### src/rtl/sensor_link_pkg.sv
`default_nettype none
// ============================================================================
// Module      : sensor_link_pkg
// Description : Framing constants and serializer state type shared by the
//               sensor link transmitter and the anomaly-detection receiver.
// Revision    : 1.0 - initial release
// ============================================================================
package sensor_link_pkg;

    // Line level while no frame is in flight, and the level of the start bit.
    localparam logic SENSOR_IDLE_LEVEL  = 1'b1;
    localparam logic SENSOR_START_LEVEL = 1'b0;

    // Sample width used when an instantiation does not override it.
    localparam int   DEFAULT_DATA_WIDTH = 8;

    // Serializer frame phases.
    typedef enum logic [1:0] {
        IDLE  = 2'd0,
        START = 2'd1,
        DATA  = 2'd2,
        STOP  = 2'd3
    } ser_state_t;

endpackage
`default_nettype wire

### src/rtl/sample_fifo.sv
`default_nettype none
// ============================================================================
// Module      : sample_fifo
// Description : Show-ahead FIFO for parallel sensor samples. The head entry
//               is visible combinationally; pointers carry one extra wrap bit
//               so full and empty are told apart without a separate flag.
// Revision    : 1.0 - initial release
// ============================================================================
module sample_fifo #(
    parameter int DATA_WIDTH = 8,
    parameter int DEPTH      = 4
) (
    input  logic                         clk,
    input  logic                         reset,
    input  logic                         i_push,
    input  logic                         i_pop,
    input  logic [DATA_WIDTH-1:0]        i_data,
    output logic [DATA_WIDTH-1:0]        o_data,
    output logic                         o_full,
    output logic                         o_empty,
    output logic [$clog2(DEPTH+1)-1:0]   o_count
);

    localparam int AW = $clog2(DEPTH);
    localparam int PW = AW + 1;
    localparam int CW = $clog2(DEPTH + 1);

    logic [PW-1:0]         r_wr_ptr;
    logic [PW-1:0]         r_rd_ptr;
    logic [DATA_WIDTH-1:0] r_mem [DEPTH];

    logic                  w_wr_en;
    logic                  w_rd_en;
    logic [PW-1:0]         w_diff;

    // Requests are qualified here so a push into a full FIFO or a pop from an
    // empty one never moves a pointer.
    assign w_wr_en = i_push && !o_full;
    assign w_rd_en = i_pop && !o_empty;

    assign w_diff  = r_wr_ptr - r_rd_ptr;
    assign o_empty = (r_wr_ptr == r_rd_ptr);
    assign o_full  = (r_wr_ptr[AW-1:0] == r_rd_ptr[AW-1:0]) &&
                     (r_wr_ptr[AW] != r_rd_ptr[AW]);
    assign o_count = CW'(w_diff);
    assign o_data  = r_mem[r_rd_ptr[AW-1:0]];

    // Pointer update; reset flushes the queue by equalising both pointers.
    always_ff @(posedge clk) begin
        if (reset) begin
            r_wr_ptr <= '0;
            r_rd_ptr <= '0;
        end else begin
            if (w_wr_en) begin
                r_wr_ptr <= r_wr_ptr + PW'(1);
            end
            if (w_rd_en) begin
                r_rd_ptr <= r_rd_ptr + PW'(1);
            end
        end
    end

    // Sample storage; contents are don't-care until written, so no reset.
    always_ff @(posedge clk) begin
        if (w_wr_en && !reset) begin
            r_mem[r_wr_ptr[AW-1:0]] <= i_data;
        end
    end

endmodule
`default_nettype wire

### src/rtl/sensor_serializer.sv
`default_nettype none
// ============================================================================
// Module      : sensor_serializer
// Description : Accepts parallel samples over valid/ready, queues them, and
//               drives each one onto the single-bit sensor line as a frame of
//               start bit, data MSB-first, stop bit. Every bit is held for
//               CLKS_PER_BIT clocks; queued samples follow back-to-back.
// Revision    : 1.0 - initial release
// ============================================================================
module sensor_serializer
    import sensor_link_pkg::*;
#(
    parameter int DATA_WIDTH   = DEFAULT_DATA_WIDTH,
    parameter int DEPTH        = 4,
    parameter int CLKS_PER_BIT = 1
) (
    input  logic                         clk,
    input  logic                         reset,
    input  logic [DATA_WIDTH-1:0]        in_data,
    input  logic                         in_valid,
    output logic                         in_ready,
    output logic                         sensor_data,
    output logic                         busy,
    output logic [$clog2(DEPTH+1)-1:0]   fifo_count,
    output logic [15:0]                  frames_sent
);

    // Hold counter spans 0..CLKS_PER_BIT-1; with one clock per bit it never
    // leaves zero and every phase lasts a single cycle.
    localparam int HCW = $clog2(CLKS_PER_BIT + 1);
    localparam int BIW = (DATA_WIDTH > 1) ? $clog2(DATA_WIDTH) : 1;

    localparam logic [HCW-1:0] c_HOLD_LAST = HCW'(CLKS_PER_BIT - 1);
    localparam logic [BIW-1:0] c_BIT_MSB   = BIW'(DATA_WIDTH - 1);

    ser_state_t              r_state;
    ser_state_t              w_state_nxt;

    logic [HCW-1:0]          r_hold;
    logic [BIW-1:0]          r_bit;
    logic [DATA_WIDTH-1:0]   r_shift;
    logic                    r_line;
    logic                    r_busy;
    logic [15:0]             r_frames_sent;

    logic                    w_bit_end;
    logic                    w_pop;
    logic                    w_enter_data;
    logic                    w_next_bit;
    logic                    w_frame_done;
    logic                    w_line_nxt;
    logic                    w_busy_nxt;

    logic [DATA_WIDTH-1:0]   w_fifo_head;
    logic                    w_fifo_full;
    logic                    w_fifo_empty;

    // ------------------------------------------------------------------------
    // Sample queue. Ready depends only on fullness, never on a same-cycle pop.
    // ------------------------------------------------------------------------
    sample_fifo #(
        .DATA_WIDTH (DATA_WIDTH),
        .DEPTH      (DEPTH)
    ) u_fifo (
        .clk     (clk),
        .reset   (reset),
        .i_push  (in_valid),
        .i_pop   (w_pop),
        .i_data  (in_data),
        .o_data  (w_fifo_head),
        .o_full  (w_fifo_full),
        .o_empty (w_fifo_empty),
        .o_count (fifo_count)
    );

    assign in_ready    = !w_fifo_full;
    assign sensor_data = r_line;
    assign busy        = r_busy;
    assign frames_sent = r_frames_sent;

    // Last clock of the current bit period.
    assign w_bit_end = (r_hold == c_HOLD_LAST);

    // State register.
    always_ff @(posedge clk) begin
        if (reset) begin
            r_state <= IDLE;
        end else begin
            r_state <= w_state_nxt;
        end
    end

    // Next-state logic: phases advance only at the end of a bit period, and
    // a finished stop bit chains straight into the next start bit if queued.
    always_comb begin
        w_state_nxt = r_state;
        case (r_state)
            IDLE:    if (!w_fifo_empty)           w_state_nxt = START;
            START:   if (w_bit_end)               w_state_nxt = DATA;
            DATA:    if (w_bit_end && r_bit == '0) w_state_nxt = STOP;
            STOP:    if (w_bit_end)               w_state_nxt = w_fifo_empty ? IDLE : START;
            default:                              w_state_nxt = IDLE;
        endcase
    end

    // Output/control decode: next line level, busy, FIFO pop and datapath
    // strobes. The line is registered, so each level is chosen one cycle
    // ahead of the phase it belongs to.
    always_comb begin
        w_pop        = 1'b0;
        w_enter_data = 1'b0;
        w_next_bit   = 1'b0;
        w_frame_done = 1'b0;
        w_line_nxt   = r_line;
        w_busy_nxt   = r_busy;
        case (r_state)
            IDLE: begin
                w_line_nxt = SENSOR_IDLE_LEVEL;
                w_busy_nxt = 1'b0;
                if (!w_fifo_empty) begin
                    w_pop      = 1'b1;
                    w_line_nxt = SENSOR_START_LEVEL;
                    w_busy_nxt = 1'b1;
                end
            end
            START: begin
                if (w_bit_end) begin
                    w_enter_data = 1'b1;
                    w_line_nxt   = r_shift[DATA_WIDTH-1];
                end
            end
            DATA: begin
                if (w_bit_end) begin
                    if (r_bit == '0) begin
                        w_line_nxt = SENSOR_IDLE_LEVEL;
                    end else begin
                        w_next_bit = 1'b1;
                        w_line_nxt = r_shift[DATA_WIDTH-2];
                    end
                end
            end
            STOP: begin
                if (w_bit_end) begin
                    w_frame_done = 1'b1;
                    if (!w_fifo_empty) begin
                        w_pop      = 1'b1;
                        w_line_nxt = SENSOR_START_LEVEL;
                    end else begin
                        w_line_nxt = SENSOR_IDLE_LEVEL;
                        w_busy_nxt = 1'b0;
                    end
                end
            end
            default: begin
                w_line_nxt = SENSOR_IDLE_LEVEL;
                w_busy_nxt = 1'b0;
            end
        endcase
    end

    // Bit-hold counter: restarts at every bit boundary and stays cleared
    // while idle so a new frame always gets a full-length start bit.
    always_ff @(posedge clk) begin
        if (reset || r_state == IDLE || w_bit_end) begin
            r_hold <= '0;
        end else begin
            r_hold <= r_hold + HCW'(1);
        end
    end

    // Shift register and bit index: load on pop, shift left per data bit so
    // the next bit to send always sits just below the MSB.
    always_ff @(posedge clk) begin
        if (reset) begin
            r_shift <= '0;
            r_bit   <= '0;
        end else begin
            if (w_pop) begin
                r_shift <= w_fifo_head;
            end else if (w_next_bit) begin
                r_shift <= {r_shift[DATA_WIDTH-2:0], 1'b0};
            end
            if (w_enter_data) begin
                r_bit <= c_BIT_MSB;
            end else if (w_next_bit) begin
                r_bit <= r_bit - BIW'(1);
            end
        end
    end

    // Registered line and busy outputs; reset returns the line to idle.
    always_ff @(posedge clk) begin
        if (reset) begin
            r_line <= SENSOR_IDLE_LEVEL;
            r_busy <= 1'b0;
        end else begin
            r_line <= w_line_nxt;
            r_busy <= w_busy_nxt;
        end
    end

    // Completed-frame counter; wraps silently at 16 bits.
    always_ff @(posedge clk) begin
        if (reset) begin
            r_frames_sent <= '0;
        end else if (w_frame_done) begin
            r_frames_sent <= r_frames_sent + 16'd1;
        end
    end

endmodule
`default_nettype wire

### config.mk
export PLATFORM = asap7
export DESIGN_NAME = sensor_serializer
export DESIGN_NICKNAME = d
export VERILOG_FILES = /design/src/rtl/sensor_link_pkg.sv /design/src/rtl/sample_fifo.sv /design/src/rtl/sensor_serializer.sv
export SDC_FILE = /design/constraint.sdc
export NUM_CORES = 1
export LEC_CHECK = 0
export BUFFER_PORTS_ARGS = -buffer_cell BUFx4_ASAP7_75t_R
export CORE_ASPECT_RATIO = 0.8
export CORE_MARGIN = 1.2
export CORE_UTILIZATION = 55
export CORNER = WC
export DETAILED_ROUTE_END_ITERATION = 6
export HOLD_SLACK_MARGIN = 3.0
export PLACE_DENSITY = 0.85
export RECOVER_POWER = 25
export SYNTH_ARGS = -nofsm -noshare
export SYNTH_HDL_FRONTEND = slang
export SYNTH_SLANG_ARGS = --single-unit
### constraint.sdc
# times in ps, capacitances in fF
create_clock -name clk -period 1150 [get_ports clk]
set_clock_uncertainty 10 [all_clocks]
set_input_delay 345 -clock clk [delete_from_list [all_inputs] [get_ports clk]]
set_output_delay 345 -clock clk [all_outputs]
set_load 0.5 [all_outputs]
## Yosys cells after proc, flatten, opt, wreduce, memory -nomap -nowiden

Memory sizes are Yosys's and may differ from the RTL's. A register that Yosys moved wholly into a read port is not among the register bits.
Index checks and enable logic that the tools add are counted.

- Bits in registers: 38
- Bits in writable memories: 32
- Input port bits: 11
- Output and inout port bits: 22
- Word-level logic and storage cells: 79
- Memories kept: 1

- Add/subtract/negate cells: 6
- Equal/unequal tests: 12
- Muxes and demuxes: 32
- Bitwise logic cells: 1
- Reduce and logical (&&, ||, !) cells: 18

Memories:

| memory | words | width | read ports | clocked after Yosys merged registers in | wr ports | line | text |
|---|---|---|---|---|---|---|---|
| u_fifo.r_mem | 4 | 8 | 1 | 1 | 1 | sample_fifo.sv:30 | `logic [DATA_WIDTH-1:0] r_mem [DEPTH];` |

Operators by type and width:

| kind | number |
|---|---|
| 1-bit two-way mux | 18 |
| 16-bit by 1-bit adder with 16-bit output (second input constant) | 1 |
| 8-bit two-way mux | 2 |
| 2-bit two-way mux | 6 |
| 2-bit != test (second input constant) | 5 |
| 2-bit case mux with 4 select lines | 1 |
| 3-bit by 1-bit adder with 3-bit output (second input constant) | 2 |
| 3-bit two-way mux | 2 |
| 3-bit AND reduction | 2 |
| 2-bit nonzero test | 3 |
| 1-bit logical AND | 5 |
| 2-bit equality test (second input constant) | 2 |
| 1-bit case mux with 2 select lines | 2 |
| 1-bit case mux with 4 select lines | 1 |
| 4-bit AND reduction | 1 |
| 3-bit equality test | 1 |
| 1-bit logical NOT | 3 |
| 3-bit logical NOT | 1 |
| 3-bit by 1-bit subtractor with 3-bit output (second input constant) | 1 |
| 3-bit subtractor | 1 |
| 2-bit by 1-bit equality test with 1-bit output (second input constant) | 1 |
| 2-bit equality test | 1 |
| 2-bit logical NOT | 1 |
| 1-bit logical OR | 2 |
| other kinds (4) | 4 |

## Logic depth before layout (Yosys ltp)

Gate-level depths: netlist of run 1.

- Word-level depth: 7
- Depth in mapped cells: 9
- Gate-level depth less buffers: 5

## By module

Synthesis of run 1 repeated with hierarchy kept, for this count alone.

- Cells, all modules: 422
- Area, all modules: 52.298 sq um

Modules (own cells, without submodules):

| module | instances | cells an instance | area an instance (sq um) | sequential area each (sq um) |
|---|---|---|---|---|
| sample_fifo | 1 | 239 | 29.087 | 11.664 |
| sensor_serializer | 1 | 183 | 23.211 | 9.331 |

## Least setup slack after synthesis of run 1

OpenSTA, ideal clock, no wires.

- Path type: input port to flip-flop
- Start: in reset
- End: mem u_fifo.r_mem[2][6]
- Setup time: 9.2 ps
- Arrival time: 595.3 ps
- Required time: 1130.8 ps
- Setup slack: 535.5 ps
- Stages on the path: 6
- Path through: INVx1 BUFx2 AND5x2 BUFx6f NOR2x1 AO21x1

- Longest elaborated chain between the ends: 4

Ends and longest elaborated chain:

| item | line | text |
|---|---|---|
| from (decl) | sensor_serializer.sv:18 | `input logic reset,` |
| 1-bit logical NOT | sample_fifo.sv:65 | `if (w_wr_en && !reset) begin` |
| 1-bit logical AND | sample_fifo.sv:65 |  |
| 1-bit two-way mux | sample_fifo.sv:65 |  |
| 1-bit two-way mux (implied by the code) | sample_fifo.sv:66 | `r_mem[r_wr_ptr[AW-1:0]] <= i_data;` |
| to (decl) | sample_fifo.sv:30 |  |

Every way passes these cells.

## Final worst setup path of run 1

- Start: reg u_fifo.r_wr_ptr[0]
- End: out in_ready

- Longest elaborated chain between the ends: 3

Ends and longest elaborated chain:

| item | line | text |
|---|---|---|
| from (decl) | sample_fifo.sv:28 | `logic [PW-1:0] r_wr_ptr;` |
| from (signal assigned) | sample_fifo.sv:55 | `r_wr_ptr <= r_wr_ptr + PW'(1);` |
| 2-bit equality test | sample_fifo.sv:43 | `assign o_full = (r_wr_ptr[AW-1:0] == r_rd_ptr[AW-1:0]) &&` |
| 1-bit logical AND | sample_fifo.sv:43 |  |
| 1-bit logical NOT | sensor_serializer.sv:76 | `assign in_ready = !w_fifo_full;` |
| to (decl) | sensor_serializer.sv:21 | `output logic in_ready,` |

Every way passes these cells.

==> flow_metrics.py, run 1 <==
metrics = {
    "min_path": {
        "hold_class": "flop to flop",
        "min_from": "busy",
        "whs_path_depth": 1,
    },
    "clocking": {
        "cts.sinks": 72,
        "ctsLongestPathBuffers": 2,
        "numCtsBuffers": 9,
        "cts_tree": "built",
        "cts-resized-gates": 0,
        "clk_latency_ps": 92,
        "cts-root-buf": "BUFx4",
        "clkTransAtPathRegs_ps": 35,
        "cts_setup_buffers": 0,
        "htreeDepth": 3,
        "cts.hold.buffers_added": 0,
    },
    "flow_run": {
        "drv_cap": 0,
    },
    "sta": {
        "relSlewSlack": 0.312,
        "timing.fmax_mhz": 1290,
        "slew_viol_final": 0,
        "tightestPinTransition_ps": 220,
        "setup_viol": 0,
        "rsz0062_at_grt": "false",
        "min_period_ps": 773,
        "hold_viol_final": 0,
        "final.setup.tns_ps": 0,
        "setup_ws_ps": 377,
        "period_share": 0.672,
        "timing.hold.ws_ps": 75.6,
    },
    "floorplanning": {
        "die_x_um": 13.2,
        "io_pins": 33,
        "start_util": 0.571,
        "fp.dieH_um": 11.0,
        "core_sq_um": 89.5,
        "rows": 31,
        "die_area_sq_um": 145,
    },
    "setup_path": {
        "crit_fanout": 8,
        "worstPathRequired_ps": 795,
        "worstSetupStartpoint": "u_fifo.r_wr_ptr[0]",
        "worst-endpoint-arrival_ps": 418,
        "crit_type": "flop to output port",
        "critical_path.startpoint_type": "flop",
        "reg2reg_depth": 5,
        "r2r-start": "r_hold",
        "cp-end-kind": "output port",
    },
    "pwr": {
        "p_leak_nw": 697,
        "vdd_drop_max_mv": 1.46,
        "power_density_nw_per_um2": 3710,
        "totalPowerFinal_w": 0.000206,
    },
    "logic_synthesis": {
        "yosysWarnings": 1,
        "synth_cell_types": 32,
        "ys_ff_latch": 72,
        "synth_area_leaders": "DFFHQNx1, AO21x1, NOR2x1, INVx1, OA211x2",
        "yosysTopAreaCell": "DFFHQNx1",
        "synthCells": 395,
        "synth_nets": 407,
        "syn_area_per_cell_sq_um": 0.129,
        "yosysSeqAreaShare": 0.411,
        "syn_area_sq_um": 51.1,
        "synth.top_cell.area_share": 0.411,
    },
    "final_layout": {
        "num_antenna_cells": 0,
        "syn2layout_area_growth_pct": 8.82,
        "drive_gt1_frac": 0.297,
        "fin_nets": 424,
        "final_cell_area_sq_um": 55.6,
    },
    "global_routing": {
        "grt_pass1_wl_um": 1300,
        "overflow": 0,
        "grt_pass1_vias": 2890,
        "grtUsageTotal": 0.0667,
        "grt_start_max_net_pins": 33,
    },
    "outcome": {
        "status": "completed",
    },
    "detailed_routing": {
        "ant_nets": 0,
        "drc_errors": 0,
        "avgViaCountPerCell": 6.83,
        "firstDrtPassIters": 4,
        "drtIter0Drc": 129,
        "post_drt_wl_per_cell_um": 1.64,
        "vias": 3273,
        "drt-total-wl_um": 786,
    },
    "placed_design": {
        "pre_cts_slack_ps": 482,
        "io_buffers": 32,
        "dpl.hpwl_um": 550,
        "gp_congestion": 0.557,
        "place_area_sq_um": 53.8,
    },
}
## per-stage QoR
stage | utilization | cells
after floorplan | - | 395
after global placement | 0.601 | 463
after detailed placement | 0.601 | 463
after CTS | 0.622 | 479
after global routing | 0.621 | 479
final | 0.621 | 479
## layer usage
| metal | up-vias | track usage | routed length (um) |
|---|---|---|---|
| M7 | - | 0 | 0 |
| M6 | 0 | 0 | 0 |
| M5 | 0 | 0.0206 | 26 |
| M4 | 30 | 0.0318 | 69 |
| M3 | 165 | 0.119 | 357 |
| M2 | 1743 | 0.155 | 333 |
| M1 | 1335 | - | - |
## layout by cell type, fill, tap and decap left out, types with 3 or more instances in the layout
cell      synthesis  routed
OA21x2           13      13
BUFx2            20       3
AOI21x1           6       6
AO21x1           44      44
XNOR2x2          13      13
BUFx4             0      40
BUFx10            0       3
OR3x1            17      17
DFFHQNx1         72      71
NOR2x1           38      38
XOR2x2            4       4
AND2x2           14      14
AND3x1           12      12
OA211x2          20      20
INVx1            54      54
OR5x1             4       4
OR2x2             3       3
AND5x2            3       3
OR4x1             6       6
NAND2x1          23      23
OAI21x1           6       6
## synthesized netlist by cell type
| master | number |
|---|---|
| OR2x2 | 3 |
| BUFx6f | 7 |
| OR3x1 | 17 |
| TIELOx1 | 1 |
| OA21x2 | 13 |
| AND5x2 | 3 |
| AO21x2 | 1 |
| XNOR2x2 | 13 |
| AO21x1 | 44 |
| DFFHQNx1 | 72 |
| OA211x2 | 20 |
| NOR3x1 | 1 |
| INVx1 | 54 |
| AND2x2 | 14 |
| AO31x2 | 1 |
| BUFx2 | 20 |
| NOR2x1 | 38 |
| AND4x1 | 2 |
| AND5x1 | 1 |
| FAx1 | 1 |
| AOI211x1 | 2 |
| NAND3x1 | 2 |
| AND4x2 | 1 |
| OA222x2 | 1 |
| AOI21x1 | 6 |
| AND3x1 | 12 |
| AOI22x1 | 2 |
| NAND2x1 | 23 |
| OR4x1 | 6 |
| OR5x1 | 4 |
| OAI21x1 | 6 |
| XOR2x2 | 4 |
## power breakdown
group          internal (W)  switching (W)
logic             0.0000377      0.0000271
registers         0.0000841      0.0000147
clock network     0.0000212      0.0000206
## logic make-up (layout without fill, tap and decap cells)
logic type	after synthesis	in the layout	synth area share
and+or+nand+nor	127	127	0.239
adders and majority gates	1	1	0.00399
AOI/OAI and AO/OA	96	96	0.197
buffers and inverters	81	103	0.0947
DFF	72	72	0.411
xor gates and xnor gates	17	17	0.0534
other	1	1	0.000856
## registers in the layout (all words and copies together) (netlist names), named ones only
| name | cells |
|---|---|
| r_state | 2 |
| u_fifo.r_wr_ptr | 3 |
| u_fifo.r_rd_ptr | 3 |
| r_shift | 8 |
| r_hold | 1 |
| frames_sent | 16 |
| u_fifo.r_mem | 32 |
| r_bit | 3 |
| busy | 1 |
| sensor_data | 1 |
## final timing paths
| path | to | slack (ps) |
|---|---|---|
| hold / removal | busy | 76 |
| hold reg to reg | busy | 76 |
| setup reg to reg | flop | 660 |
| setup / recovery | in_ready | 377 |
## layout make-up
| class | count | area [sq um] |
|---|---|---|
| tie | 1 | 0.0437 |
| multi-input combinational | 241 | 25.2 |
| sequential | 72 | 21.0 |
| tap | 62 | 1.81 |
| clock buffer | 13 | 1.60 |
| clock inverter | 3 | 0.248 |
| timing repair buffer | 33 | 3.31 |
| inverter | 54 | 2.36 |
| fill | 441 | 33.9 |
## critical path, stage by stage, from the launching register on
cell	delay, ps
DFFHQNx1	120
XOR2x2	68
OR3x1	78
BUFx4	61
No activity file was read; power rests on OpenSTA's default activity.
==> run 2: changes to the inputs <==
clock period = 800 ps   (was 1150 ps; I/O delays follow)
==> flow_metrics.py, run 2 (same netlist as run 1, synthesis figures left out) <==
metrics = {
    "outcome": {
        "status": "completed",
    },
    "setup_path": {
        "reg2reg_setup_slack_ps": 284,
        "max_stage_delay_ps": 110,
        "critical_path.startpoint_type": "flop",
        "cp-end-kind": "output port",
        "crit_fanout": 5,
        "crit_family": "flip-flops",
        "r2r-start": "u_fifo.r_rd_ptr[1]",
        "cp_cell_sequence": "INVx1 > NAND2x1 > FAx1 > XNOR2x2 > BUFx4",
        "worstSetupStartpoint": "u_fifo.r_rd_ptr[0]",
        "crit_type": "flop to output port",
        "worst-endpoint-arrival_ps": 418,
        "crit_slowest_cell": "DFFHQNx1",
        "worstPathRequired_ps": 550,
        "crit_buf_inv": 2,
    },
    "sta": {
        "relSlewSlack": 0.274,
        "rsz0062_at_grt": "false",
        "final.setup.tns_ps": 0,
        "setup_viol": 0,
        "hold_viol_final": 0,
        "timing.hold.ws_ps": 75.9,
        "period_share": 0.835,
        "timing.fmax_mhz": 1500,
        "min_period_ps": 668,
        "slew_viol_final": 0,
        "tightestPinTransition_ps": 232,
    },
    "global_routing": {
        "grt_pass1_vias": 2901,
        "grtUsageTotal": 0.0681,
        "grt_pass1_wl_um": 1320,
        "grt_start_max_net_pins": 33,
        "overflow": 0,
    },
    "detailed_routing": {
        "ant_nets": 0,
        "drt-total-wl_um": 791,
        "wl_m3_um": 366,
        "top_layer": "M5",
        "post_drt_wl_per_cell_um": 1.65,
        "avgViaCountPerCell": 6.77,
        "drtIter0Drc": 61,
        "firstDrtPassIters": 4,
        "drc_errors": 0,
        "wl_m2_um": 335,
        "wl_m4_um": 66,
        "vias": 3243,
    },
    "floorplanning": {
        "start_util": 0.571,
        "core_sq_um": 89.5,
        "io_pins": 33,
        "die_x_um": 13.2,
        "fp.dieH_um": 11.0,
        "rows": 31,
        "die_area_sq_um": 145,
    },
    "final_layout": {
        "final_cell_area_sq_um": 55.0,
        "final_util": 0.615,
        "largest_reg_flops": 32,
        "layout_common_cells": "DFFHQNx1, INVx1, AO21x1",
        "fin_nets": 424,
        "final_common_cell": "DFFHQNx1",
        "num_antenna_cells": 0,
        "syn2layout_area_growth_pct": 7.67,
        "drive_gt1_frac": 0.288,
    },
    "placed_design": {
        "io_buffers": 32,
        "place_area_sq_um": 53.8,
        "gp_congestion": 0.557,
        "dpl.hpwl_um": 557,
    },
    "min_path": {
        "hold_class": "flop to flop",
        "min_from": "busy",
    },
    "clocking": {
        "htreeDepth": 3,
        "cts.hold.buffers_added": 0,
        "clkTransAtPathRegs_ps": 35,
        "clk_latency_ps": 92,
        "cts_setup_buffers": 0,
        "ctsLongestPathBuffers": 2,
        "cts-root-buf": "BUFx4",
        "cts_tree": "built",
        "cts.sinks": 72,
        "numCtsBuffers": 9,
        "cts-resized-gates": 0,
    },
    "pwr": {
        "power_density_nw_per_um2": 5340,
        "vdd_drop_max_mv": 1.90,
        "p_leak_nw": 692,
    },
    "flow_run": {
        "drv_cap": 0,
    },
}
-- run 2: path summary, 6_finish.rpt --
path,to,cells past startpoint
max,fifo_count[2],5
min,busy,1
max reg2reg,u_fifo.r_mem[1][7],5
min reg2reg,busy,1
-- run 2: stage by stage --
stage | power, W | setup slack (ps) | instances
after floorplan | 0.000226 | 291 | 395
after global placement | 0.000237 | 242 | 463
after detailed placement | 0.000239 | 232 | 463
after CTS | 0.000295 | 127 | 479
after global routing | 0.000304 | 112 | 479
final | 0.000294 | 132 | 479
-- run 2: metal layers --
metal / vias to the layer above / global-route usage
M7: - / 0
M6: 0 / 0
M5: 0 / 0.0211
M4: 29 / 0.0328
M3: 141 / 0.124
M2: 1738 / 0.156
M1: 1335 / -
-- run 2: cell type report --
cell class | count | area, sq um
Clock buffer | 13 | 1.56
Fill cell | 442 | 34.5
Sequential cell | 72 | 21.0
Tie cell | 1 | 0.0437
Tap cell | 62 | 1.81
Multi-Input combinational cell | 241 | 24.7
Clock inverter | 3 | 0.248
Timing Repair Buffer | 33 | 3.31
Inverter | 54 | 2.36
-- run 2: report_power, final --
group,internal (W),switching [W]
sequential,0.000121,0.0000211
combinational,0.0000541,0.0000384
clock,0.0000290,0.0000297
total,0.000204,0.0000892
==> run 3: changes to the inputs <==
CORE_UTILIZATION = 54   (was 55)
PLACE_DENSITY = 0.87   (was 0.85)
clock period = 535 ps   (was 800 ps; I/O delays follow)
==> flow_metrics.py, run 3 (same netlist as run 1, synthesis figures left out) <==
metrics = {
    "outcome": {
        "status": "finished, violations left",
        "violations": "negative setup slack",
    },
    "setup_path": {
        "crit_fanout": 3,
        "worstPathRequired_ps": 365,
        "crit_buf_inv": 2,
        "path_depth": 5,
        "worst-endpoint-arrival_ps": 368,
        "crit_family": "flip-flops",
        "reg2reg_depth": 5,
        "cp-end-kind": "output port",
        "max_stage_delay_ps": 99,
        "critical_path.startpoint_type": "flop",
        "crit_type": "flop to output port",
        "crit_slowest_cell": "DFFHQNx1",
        "cp_cell_sequence": "INVx2 > NAND2x2 > FAx1 > XNOR2x2 > BUFx6f",
    },
    "clocking": {
        "cts_tree": "built",
        "cts.sinks": 72,
        "clkTransAtPathRegs_ps": 34,
        "clk_latency_ps": 90,
        "htreeDepth": 3,
        "numCtsBuffers": 9,
        "ctsLongestPathBuffers": 2,
        "cts-root-buf": "BUFx4",
    },
    "floorplanning": {
        "core_sq_um": 90.4,
        "die_x_um": 13.3,
        "rows": 31,
        "die_area_sq_um": 147,
        "fp.dieH_um": 11.1,
        "start_util": 0.565,
        "io_pins": 33,
    },
    "sta": {
        "setup_ws_ps": -3.65,
        "setup_viol": 1,
        "rsz0062_at_grt": "true",
        "hold_viol_final": 0,
        "tightestPinTransition_ps": 215,
        "slew_viol_final": 0,
        "min_period_ps": 539,
        "timing.fmax_mhz": 1860,
        "period_share": 1.01,
        "relSlewSlack": 0.328,
        "timing.hold.ws_ps": 76.4,
    },
    "detailed_routing": {
        "vias": 3330,
        "avgViaCountPerCell": 6.78,
        "firstDrtPassIters": 3,
        "drtIter0Drc": 71,
        "ant_nets": 0,
        "drc_errors": 0,
        "post_drt_wl_per_cell_um": 1.68,
        "drt-total-wl_um": 823,
    },
    "placed_design": {
        "gp_congestion": 0.552,
        "io_buffers": 32,
        "place_area_sq_um": 54.2,
        "dp_cells": 469,
        "dpl.hpwl_um": 573,
    },
    "final_layout": {
        "fillers": 413,
        "largest_reg_flops": 32,
        "num_antenna_cells": 0,
        "fin_cells": 491,
        "layout_common_cells": "DFFHQNx1, INVx1, AO21x1",
        "final_util": 0.629,
        "fin_nets": 437,
        "final_common_cell": "DFFHQNx1",
        "drive_gt1_frac": 0.324,
        "final_cell_area_sq_um": 56.8,
        "syn2layout_area_growth_pct": 11.2,
        "multiInputGateArea_sq_um": 25.3,
        "regArea_sq_um": 21.0,
    },
    "pwr": {
        "power_density_nw_per_um2": 7960,
        "p_leak_nw": 722,
        "vdd_drop_max_mv": 2.75,
    },
    "global_routing": {
        "grt_pass1_vias": 3084,
        "grt_start_max_net_pins": 33,
        "overflow": 0,
        "grt_pass1_wl_um": 1370,
        "grtUsageTotal": 0.0698,
    },
    "min_path": {
        "hold_class": "flop to flop",
        "whs_path_depth": 1,
    },
    "flow_run": {
        "drv_cap": 0,
    },
}
## run 3: cell count changes in the layout (fill, tap and decap cells not counted), moves of 2 or more
cell,before,now
AND5x1,4,1
BUFx4,40,38
BUFx2,2,14
AND5x2,0,3
BUFx3,0,2
## run 3: cell type report
type / instances / share of cell area
multi-input combinational: 241 / 0.445
sequential: 72 / 0.370
timing repair buffer: 46 / 0.0772
inverter: 54 / 0.0418
clock buffer: 14 / 0.0321
tap: 62 / 0.0318
clock inverter: 1 / 0.00128
tie: 1 / 0.000770
## run 3: final timing paths
check	start	slack, ps	end
max	u_fifo.r_rd_ptr[0]	-4	fifo_count[2]
min	busy	76	busy
max reg2reg	frames_sent[0]	47	frames_sent[12]
min reg2reg	busy	76	busy
## run 3: per-stage QoR
step                power, W  setup TNS [ps]  setup slack [ps]
floorplan           0.000337               0              78.0
global placement    0.000356               0              55.9
detailed placement  0.000359               0              52.0
CTS                 0.000450           -17.2             -9.17
global route        0.000467           -21.3             -13.1
finish              0.000452           -3.65             -3.65
## run 3: layer usage
metal / wire [um] / vias to the layer above / track usage / part of all wire
M1: - / 1360 / - / -
M6: 0 / 0 / 0 / 0
M4: 71 / 30 / 0.0283 / 0.086
M3: 390 / 178 / 0.134 / 0.47
M5: 23 / 0 / 0.0192 / 0.028
M2: 338 / 1762 / 0.158 / 0.41
M7: 0 / - / 0 / 0
## run 3: timing repair
action,4_1_cts,5_1_grt
pin swaps,1,4
cloned,0,0
gates resized for setup,3,5
hold buffers,0,0
setup buffers,5,2
setup endpoints to repair,3,3
## run 3: power by group
group	total, W	leakage (nW)	switching (W)	internal [W]
Combinational	0.000148	482	0.0000618	0.0000861
Sequential	0.000211	206	0.0000304	0.000181
Clock	0.0000924	33.8	0.0000419	0.0000505
